## config.mk

```make
export PLATFORM = asap7
export DESIGN_NAME = uart_rx_core
export DESIGN_NICKNAME = d
export VERILOG_FILES = /design/src/rtl/uart_rx_pkg.sv /design/src/rtl/uart_rx_fifo.sv /design/src/rtl/uart_rx_core.sv
export SDC_FILE = /design/constraint.sdc
export NUM_CORES = 1
export LEC_CHECK = 0
export ABC_CLOCK_PERIOD_IN_PS = 515
export BUFFER_PORTS_ARGS = -buffer_cell BUFx2_ASAP7_75t_R
export CAP_MARGIN = 10
export CORE_ASPECT_RATIO = 0.6
export CORE_MARGIN = 1.5
export CORE_UTILIZATION = 35
export CORNER = BC
export DETAILED_ROUTE_END_ITERATION = 8
export GPL_TIMING_DRIVEN = 1
export SETUP_SLACK_MARGIN = 50.0
export SLEW_MARGIN = 5
export SYNTH_ARGS = -nofsm -noshare
export SYNTH_HDL_FRONTEND = slang
export SYNTH_SLANG_ARGS = --single-unit
```

## constraint.sdc

```tcl
# times in ps, capacitances in fF
create_clock -name clk -period 515 [get_ports clk]
set_clock_uncertainty 20 [all_clocks]
set_input_delay 77.25 -clock clk [delete_from_list [all_inputs] [get_ports clk]]
set_output_delay 77.25 -clock clk [all_outputs]
set_load 1 [all_outputs]
```

## src/rtl/uart_rx_pkg.sv

```systemverilog
// Shared types and constants for the 16x-oversampling UART receiver.
package uart_rx_pkg;

  typedef enum logic [1:0] {
    IDLE  = 2'd0,
    START = 2'd1,
    DATA  = 2'd2,
    STOP  = 2'd3
  } rx_state_e;

  localparam int unsigned OVERSAMPLE = 16;
  localparam int unsigned HALF_BIT   = 8;
  localparam int unsigned DATA_BITS  = 8;

endpackage

```

## src/rtl/uart_rx_fifo.sv

```systemverilog
// Synchronous receive FIFO with pointers, occupancy count and a registered head byte.
module uart_rx_fifo #(
  parameter int unsigned DEPTH = 4,
  parameter int unsigned WIDTH = 8
) (
  input  logic             clk,
  input  logic             reset,
  input  logic             push,
  input  logic [WIDTH-1:0] wr_data,
  input  logic             pop,
  output logic [WIDTH-1:0] head,
  output logic             valid,
  output logic             full
);

  localparam int unsigned AW = $clog2(DEPTH);

  logic [WIDTH-1:0] mem [DEPTH];
  logic [AW-1:0]    wr_ptr;
  logic [AW-1:0]    rd_ptr;
  logic [AW-1:0]    rd_ptr_n;
  logic [AW:0]      count;
  logic [AW:0]      count_n;
  logic             do_push;
  logic             do_pop;

  assign valid = (count != '0);
  assign full  = (count == (AW+1)'(DEPTH));

  // Pop only when data is present; a push into a full FIFO succeeds only alongside a pop.
  always_comb begin
    do_pop   = pop && valid;
    do_push  = push && (!full || do_pop);
    rd_ptr_n = do_pop ? rd_ptr + 1'b1 : rd_ptr;
    count_n  = count;
    if (do_push && !do_pop) begin
      count_n = count + (AW+1)'(1);
    end else if (do_pop && !do_push) begin
      count_n = count - (AW+1)'(1);
    end
  end

  // Storage array; contents need no reset because count gates visibility.
  always_ff @(posedge clk) begin
    if (do_push) begin
      mem[wr_ptr] <= wr_data;
    end
  end

  // Pointers, count and the registered head byte. The head is looked up at the
  // post-update read pointer, bypassing the write data when that slot is being filled.
  always_ff @(posedge clk or posedge reset) begin
    if (reset) begin
      wr_ptr <= '0;
      rd_ptr <= '0;
      count  <= '0;
      head   <= '0;
    end else begin
      if (do_push) begin
        wr_ptr <= wr_ptr + 1'b1;
      end
      rd_ptr <= rd_ptr_n;
      count  <= count_n;
      if (count_n != '0) begin
        head <= (do_push && (rd_ptr_n == wr_ptr)) ? wr_data : mem[rd_ptr_n];
      end
    end
  end

endmodule

```

## src/rtl/uart_rx_core.sv

```systemverilog
// 16x-oversampling UART receiver: synchronizer, tick generator, frame FSM, receive FIFO.
module uart_rx_core
  import uart_rx_pkg::*;
#(
  parameter int unsigned FIFO_DEPTH  = 4,
  parameter int unsigned SYNC_STAGES = 2
) (
  input  logic        clk,
  input  logic        reset,
  input  logic        rx_in,
  input  logic [31:0] baud_divisor,
  input  logic [1:0]  stop_bit,
  input  logic        rx_ready,
  input  logic        overrun_clr,
  output logic [7:0]  rx_data,
  output logic        rx_valid,
  output logic        frame_err,
  output logic        overrun,
  output logic        busy
);

  rx_state_e              state, state_n;
  logic [SYNC_STAGES-1:0] sync_q;
  logic                   rx_s;
  logic [31:0]            baud_cnt;
  logic [31:0]            div_q;
  logic                   tick;
  logic [3:0]             os_cnt, os_cnt_n;
  logic [2:0]             bit_cnt, bit_cnt_n;
  logic [7:0]             shift_q, shift_n;
  logic                   second_q, second_n;
  logic                   push;
  logic                   fe_n;
  logic                   pop;
  logic                   fifo_full;

  assign rx_s = sync_q[SYNC_STAGES-1];
  assign busy = (state != IDLE);
  assign pop  = rx_valid && rx_ready;

  // Metastability synchronizer for the asynchronous serial line, idles high.
  always_ff @(posedge clk or posedge reset) begin
    if (reset) begin
      sync_q <= '1;
    end else begin
      sync_q <= {sync_q[SYNC_STAGES-2:0], rx_in};
    end
  end

  // Oversample tick; the divisor is latched on reload so a change applies from the next period.
  always_comb begin
    tick = (state != IDLE) && ((div_q <= 32'd1) || (baud_cnt >= div_q - 32'd1));
  end

  // Tick counter, held at zero while idle so frame timing starts at start-bit detection.
  always_ff @(posedge clk or posedge reset) begin
    if (reset) begin
      baud_cnt <= '0;
      div_q    <= '0;
    end else if ((state == IDLE) || tick) begin
      baud_cnt <= '0;
      div_q    <= baud_divisor;
    end else begin
      baud_cnt <= baud_cnt + 32'd1;
    end
  end

  // Frame FSM next-state: start validation, LSB-first data capture, one or two stop bits.
  always_comb begin
    state_n   = state;
    os_cnt_n  = os_cnt;
    bit_cnt_n = bit_cnt;
    shift_n   = shift_q;
    second_n  = second_q;
    push      = 1'b0;
    fe_n      = 1'b0;
    unique case (state)
      IDLE: begin
        if (!rx_s) begin
          state_n  = START;
          os_cnt_n = '0;
        end
      end
      START: begin
        if (tick) begin
          if (os_cnt == 4'(HALF_BIT - 1)) begin
            os_cnt_n = '0;
            if (!rx_s) begin
              state_n   = DATA;
              bit_cnt_n = '0;
            end else begin
              state_n = IDLE;
            end
          end else begin
            os_cnt_n = os_cnt + 4'd1;
          end
        end
      end
      DATA: begin
        if (tick) begin
          os_cnt_n = os_cnt + 4'd1;
          if (os_cnt == 4'(OVERSAMPLE - 1)) begin
            shift_n   = {rx_s, shift_q[7:1]};
            bit_cnt_n = bit_cnt + 3'd1;
            if (bit_cnt == 3'(DATA_BITS - 1)) begin
              state_n  = STOP;
              second_n = 1'b0;
            end
          end
        end
      end
      STOP: begin
        if (tick) begin
          os_cnt_n = os_cnt + 4'd1;
          if (os_cnt == 4'(OVERSAMPLE - 1)) begin
            if (!rx_s) begin
              fe_n    = 1'b1;
              state_n = IDLE;
            end else if ((stop_bit == 2'b10) && !second_q) begin
              second_n = 1'b1;
            end else begin
              push    = 1'b1;
              state_n = IDLE;
            end
          end
        end
      end
      default: state_n = IDLE;
    endcase
  end

  // Frame FSM state and datapath registers.
  always_ff @(posedge clk or posedge reset) begin
    if (reset) begin
      state     <= IDLE;
      os_cnt    <= '0;
      bit_cnt   <= '0;
      shift_q   <= '0;
      second_q  <= 1'b0;
      frame_err <= 1'b0;
    end else begin
      state     <= state_n;
      os_cnt    <= os_cnt_n;
      bit_cnt   <= bit_cnt_n;
      shift_q   <= shift_n;
      second_q  <= second_n;
      frame_err <= fe_n;
    end
  end

  // Sticky overrun: a good byte lost to a full FIFO; a new overrun beats a clear.
  always_ff @(posedge clk or posedge reset) begin
    if (reset) begin
      overrun <= 1'b0;
    end else if (push && fifo_full && !pop) begin
      overrun <= 1'b1;
    end else if (overrun_clr) begin
      overrun <= 1'b0;
    end
  end

  uart_rx_fifo #(
    .DEPTH (FIFO_DEPTH),
    .WIDTH (8)
  ) u_fifo (
    .clk     (clk),
    .reset   (reset),
    .push    (push),
    .wr_data (shift_q),
    .pop     (rx_ready),
    .head    (rx_data),
    .valid   (rx_valid),
    .full    (fifo_full)
  );

endmodule

```

==> run summary, run 1 <==
Routability congestion estimate - 0.551
Fill cells - 1692
PnR worst setup slack - 60.9 ps
Clk Latency, worst-skew pair - 62 ps
Post-Syn Instances - 923
TNS Setup - 0 ps
1st-pass router iterations - 4
Final non-filler cell area - 143 µm²
Worst path max stage delay - 52 ps
Total grt overflow - 0
Syn-to-layout area delta - 17.1%
Drt drc - 0
R2R Setup Slk - 61 ps
FF/Latch Area - 47.6 µm²
RSZ-0062 raised after global routing - false
Relative slew margins - 0.427
M4 wire length - 315 µm
Share of cells above drive strength 1 - 0.316
Clock transition at path regs - 11 ps
CTS Buf Count - 17
CTS tree - built
Total GRT Usage - 0.0710
Crit. Startpoint - div_q[6]
Post-Route WL - 2.79 mm
Warnings, synthesis - 1
Critical Path RT - 538 ps
Final setup viols - 0
Synth Flop Type - DFFASRHQNx1
Vias in the first global route - 7849
Area of the multi-input gates - 67.1 µm²
Worst Setup End Kind - flip-flop
Leak - 87.3 nW
Max Transition Viols Final - 0
Cell Area, Placed - 131 µm²
Slowest CP cell - DFFASRHQNx1
Min Tclk post-route - 454 ps
Non-Filler Instances - 1210
Num Clock Sinks - 133
F_max - 2200 MHz
Port Buffers - 50
Clk buf depth - 2
Ys async rst share - 0.759
WL M3 - 1.11 mm
DP Worst Slack - 17.8 ps
M2 WL - 1.32 mm
Outcome - finished clean
Post-synthesis register bit count - 133
Syn avg cell area - 0.132 µm²
Fin nets - 1130
WL/cell - 2.31 µm
Largest net degree at the start of global routing - 46
Initial Util - 0.354
Worst setup endpoint - bit_cnt[2]
Ports - 51
Worst R2R End - bit_cnt[2]
Highest metal used - M5
Cells after DPL - 1150
Max VDD drop - 0.00364 V
MaxCap Viol Count - 0
FF-to-FF Start - div_q[6]
Mapped Area - 122 µm²
# diodes - 0
Die Span X - 27.1 µm
First-pass GRT wire length - 4.30 mm
Number of distinct library cells after synthesis - 41
Tightest Pin Transition - 183 ps
PwrDens - 10300 mW/mm²
Final Hold Viols - 0
FF-to-FF path depth - 13
Peak fanout along the critical path - 11
Vias after detailed routing - 9292
Worst setup SP type - flip-flop
Most frequent cells in the layout - DFFASRHQNx1, TIEHIx1, AND3x1, INVx1, AND2x2
Critical-path cell list - AND4x2, AND4x2, AND2x2, XNOR2x2, AO32x1, OR3x1, OR4x1, AO211x2, AND3x2, AND2x2, OR3x1, OR4x1, NAND2x1
Starting DRT DRC Count - 257
Die span in y - 17.5 µm
Sequential share of the synthesized area - 0.390
Row Count - 53
Antenna viol nets, final - 0
Core region area - 345 µm²
Root Driver - BUFx8
H-tree depth - 4
Die Area - 473 µm²
Worst hold-check path type - in2reg
Crit path DAT - 477 ps
Vias/cell - 7.68
WS Path Type - reg2reg
Crit share post-route - 0.882
DPL Wire Length - 1.99 mm
==> sequential cells by signal, summed over array words and instances, names as in the netlist <==
name	count
overrun	1
bit_cnt	3
u_fifo.rd_ptr	2
u_fifo.count	3
shift_q	8
u_fifo.wr_ptr	2
second_q	1
baud_cnt	32
u_fifo.mem	32
sync_q	2
os_cnt	4
state	2
u_fifo.head	8
frame_err	1
div_q	32
==> area by class of cell <==
| cell class | count | area share |
|---|---|---|
| multi-input combinational | 650 | 0.470 |
| sequential | 133 | 0.333 |
| clock buffer | 28 | 0.0574 |
| timing repair buffer | 101 | 0.0574 |
| tie | 101 | 0.0309 |
| inverter | 87 | 0.0267 |
| tap | 106 | 0.0216 |
| clock inverter | 4 | 0.00276 |
==> through the flow <==
| step | hold WS, ps | total power, W | utilization |
|---|---|---|---|
| 3_3_place_gp | 11.4 | 0.000797 | 0.381 |
| 6_report | 8.20 | 0.00147 | 0.414 |
| 4_1_cts | 4.89 | 0.00147 | 0.410 |
| 3_5_place_dp | 11.4 | 0.000799 | 0.381 |
| 5_1_grt | 6.04 | 0.00152 | 0.414 |
| 2_1_floorplan | 10.8 | 0.000737 | - |
==> how the worst min path moves through the flow <==
stage | start | to | slack, ps | depth (start not counted)
floorplan | sync_q[0] | sync_q[1] | 11 | 1
global placement | sync_q[0] | sync_q[1] | 11 | 1
detailed placement | sync_q[0] | sync_q[1] | 11 | 1
CTS | baud_divisor[6] | div_q[6] | 5 | 2
global route | baud_divisor[17] | div_q[17] | 6 | 2
finish | baud_divisor[7] | div_q[7] | 8 | 3
==> critical path, delay by kind of cell, from the launching register on <==
kind | cells | cell delay (ps)
AOI/OAI and AO/OA | 2 | 42
xor gates and xnor gates | 1 | 25
DFF | 1 | 52
and+or+nand+nor | 10 | 287
==> Yosys cell counts (5+ instances only) <==
master / instances / area [µm²]
AND2x2: 83 / 7.26
AND3x1: 94 / 8.22
AND4x1: 22 / 2.25
AND5x1: 5 / 0.583
AO21x1: 81 / 7.09
AO32x1: 13 / 1.52
AOI21x1: 58 / 6.77
BUFx2: 53 / 3.86
DFFASRHQNx1: 101 / 38.3
DFFHQNx1: 32 / 9.33
INVx1: 87 / 3.81
NAND2x1: 58 / 5.07
NOR2x1: 11 / 0.962
OA211x2: 21 / 2.45
OA21x2: 19 / 1.94
OAI21x1: 21 / 2.45
OR2x2: 23 / 2.01
OR3x1: 44 / 3.85
OR4x1: 9 / 0.919
OR5x1: 5 / 0.583
XNOR2x2: 35 / 5.61
XOR2x2: 7 / 1.12
==> report_power, final <==
| group | internal, W | switching, W | total [W] |
|---|---|---|---|
| Clock | 0.000461 | 0.000199 | 0.000660 |
| Sequential | 0.000357 | 0.0000345 | 0.000391 |
| Combinational | 0.000210 | 0.000211 | 0.000421 |
==> timing repair <==
item,CTS,global route
gates cloned,2,1
pin swaps,11,3
hold buffers,2,0
setup endpoints to repair,74,38
setup buffers,10,13
hold endpoints to repair,2,0
resized for setup,7,5
==> kinds of logic (layout without fill, tap and decap cells) <==
family | after synthesis | count (layout) | synth area share
AO/OA/AOI/OAI | 240 | 240 | 0.217
XOR/XNOR | 42 | 42 | 0.0552
adder cells (fa/ha/maj) | 1 | 1 | 0.00108
buffers and inverters | 142 | 220 | 0.0648
flip-flops | 133 | 133 | 0.390
other | 1 | 101 | 0.000358
AND/OR/NAND/NOR | 364 | 367 | 0.271
==> layer usage <==
metal,up-vias,GRT usage
M1,3443,-
M3,577,0.111
M4,57,0.0231
M7,-,0
M5,0,0.0161
M2,5215,0.201
M6,0,0
Note: power is estimated with default switching activity, not from simulation.
==> run 2, diff against run 1 <==
--- a/config.mk
+++ b/config.mk
@@ -10,10 +10,11 @@
 export CAP_MARGIN = 10
 export CORE_ASPECT_RATIO = 0.6
 export CORE_MARGIN = 1.5
-export CORE_UTILIZATION = 35
+export CORE_UTILIZATION = 56
 export CORNER = BC
 export DETAILED_ROUTE_END_ITERATION = 8
 export GPL_TIMING_DRIVEN = 1
+export PLACE_DENSITY = 0.79
 export SETUP_SLACK_MARGIN = 50.0
 export SLEW_MARGIN = 5
 export SYNTH_ARGS = -nofsm -noshare
==> run 2 against run 1 <==
Final cell count down 3.1%. Register-to-register slack worse by 5 ps. Cell area down 3.0%. Utilization up 24 points. Setup slack worse by 4.8 ps. Sequential share of layout area up 1.0 points. Count of clock-buffer cells in the layout down 4. Sequential power up 1%. Combinational power down 4%. Critical path depth up 2. Largest power group unchanged.
==> run summary, run 2 (synthesis gave the netlist of run 1 again) <==
M4 wire length - 359 µm (+14%)
Min Tclk post-route - 459 ps (+4.81 ps)
Most frequent cells in the layout - DFFASRHQNx1, TIEHIx1, AND3x1, INVx1, AND2x2
Post-layout util - 0.659 (+0.244)
H-tree depth - 4 (unchanged)
Pwr Total - 0.00128 W (-13%)
Hold path startpoint - rx_in
Relative slew margins - 0.260 (-0.168)
MaxCap Viol Count - 0 (unchanged)
DPL Wire Length - 1.80 mm (-9.6%)
Vias/cell - 7.88 (+2.6%)
Crit share post-route - 0.891 (+0.00933)
First-pass GRT wire length - 4.04 mm (-6.1%)
Area of the multi-input gates - 67.2 µm² (+0.17%)
Antenna viol nets, final - 0 (unchanged)
FF/Latch Area - 47.6 µm² (unchanged)
Routability congestion estimate - 0.564 (+2.4%)
Ports - 51 (unchanged)
Num Clock Sinks - 133 (unchanged)
Die Span X - 22.1 µm (-19%)
Slowest CP cell - DFFASRHQNx1
Die span in y - 14.4 µm (-17%)
Critical-path cell list - AND4x2, BUFx4f, NAND2x1, OR5x1, NAND3x1, AND4x1, NAND3x1, OR4x1, OR2x2, AND3x4, AND2x2, BUFx4f, OR3x1, OR3x1, NAND2x1
1st-pass router iterations - 5 (+1)
Clock transition at path regs - 12 ps (about the same)
F_max - 2180 MHz (-1.0%)
Tightest Pin Transition - 237 ps (+53.6 ps)
Root Driver - BUFx4
Max Transition Viols Final - 0 (unchanged)
WL M3 - 1.07 mm (-3.1%)
Worst Setup End Kind - flip-flop
Total grt overflow - 0 (unchanged)
Fin nets - 1117 (-1.2%)
# diodes - 0 (unchanged)
Worst path max stage delay - 57 ps (+4 ps)
Largest regs - baud_cnt x32, div_q x32, u_fifo.mem x32
WL/cell - 2.17 µm (-5.9%)
Row Count - 41 (-23%)
Clk Latency, worst-skew pair - 63 ps (about the same)
RSZ-0062 raised after global routing - true
Critical Path RT - 542 ps (+4 ps)
Starting DRT DRC Count - 245 (-4.7%)
Worst setup SP type - flip-flop
Crit path DAT - 486 ps (+9 ps)
Final non-filler cell area - 139 µm² (-3.0%)
PwrDens - 9230 mW/mm² (-10%)
Die Area - 318 µm² (-33%)
Largest net degree at the start of global routing - 64 (+39%)
Worst hold-check path type - in2reg
WS Path Type - reg2reg
Outcome - finished clean
Worst hold slack - 4.96 ps (-3.24 ps)
CTS Buf Count - 17 (unchanged)
CTS tree - built
FF-to-FF Start - div_q[1]
Total GRT Usage - 0.0957 (+0.0247)
TNS Setup - 0 ps (unchanged)
Vias after detailed routing - 9242 (-0.54%)
Crit. Startpoint - div_q[1]
Cell Area, Placed - 130 µm² (-0.73%)
Fill cells - 1128 (-33%)
Final Hold Viols - 0 (unchanged)
Share of cells above drive strength 1 - 0.306 (-0.00998)
Leak - 83.3 nW (-4.5%)
Final setup viols - 0 (unchanged)
Post-Route WL - 2.55 mm (-8.8%)
Syn-to-layout area delta - 13.6%
Initial Util - 0.580 (+0.226)
Drt drc - 0 (unchanged)
Port Buffers - 50 (unchanged)
M2 WL - 1.07 mm (-19%)
Peak fanout along the critical path - 18 (+7)
Max VDD drop - 0.00562 V (+55%)
Clk buf depth - 2 (unchanged)
Vias in the first global route - 7877 (+0.36%)
Core region area - 210 µm² (-39%)
-- run 2: cell count changes in the layout (fill, tap and decap cells not counted), sizes merged --
cell / before / now
BUF: 129 / 112
INV: 91 / 95
-- run 2: final cells by class --
type / instances / area share
clock buffer: 24 / 0.0391
multi-input combinational: 650 / 0.485
tie: 101 / 0.0319
inverter: 87 / 0.0276
tap: 82 / 0.0173
sequential: 133 / 0.344
timing repair buffer: 88 / 0.0509
clock inverter: 8 / 0.00473
-- run 2: final timing paths --
path                             endpoint  slack [ps]  depth (start not counted)
hold / removal                  sync_q[0]           5                          2
hold reg to reg                 sync_q[1]          11                          1
setup reg to reg                 state[1]          56                         15
min in group asynchronous  u_fifo.head[3]          34                          2
max in group asynchronous    baud_cnt[17]         332                          3
setup / recovery                 state[1]          56                         15
-- run 2: metal layers --
layer / track usage / vias to the layer above / part of all wire
M6: 0 / 0 / 0
M4: 0.0322 / 53 / 0.14
M1: - / 3416 / -
M3: 0.158 / 729 / 0.42
M5: 0.0162 / 0 / 0.016
M2: 0.268 / 5044 / 0.42
M7: 0 / - / 0
-- run 2: stage by stage --
step	instances	setup slack (ps)
after floorplan	1023	29.4
after detailed placement	1123	21.2
after CTS	1164	50.4
final	1173	56.1
after global routing	1173	49.7
after global placement	1123	29.2
-- run 2: critical path, delay by kind of cell, from the launching register on --
kind | cells | cell delay (ps)
buffers and inverters | 2 | 46
DFF | 1 | 57
and+or+nand+nor | 13 | 310
-- run 2: what timing repair did --
item / 4_1_cts / 5_1_grt
resized for setup: 6 / 5
hold endpoints to repair: 2 / 0
pin swaps: 8 / 9
gates cloned: 2 / 1
setup buffers: 5 / 8
hold buffers: 2 / 0
endpoints found under the setup margin: 55 / 44
-- run 2: report_power, final --
group	switching [W]	internal, W
clock	0.000174	0.000308
combinational	0.000202	0.000201
sequential	0.0000391	0.000356
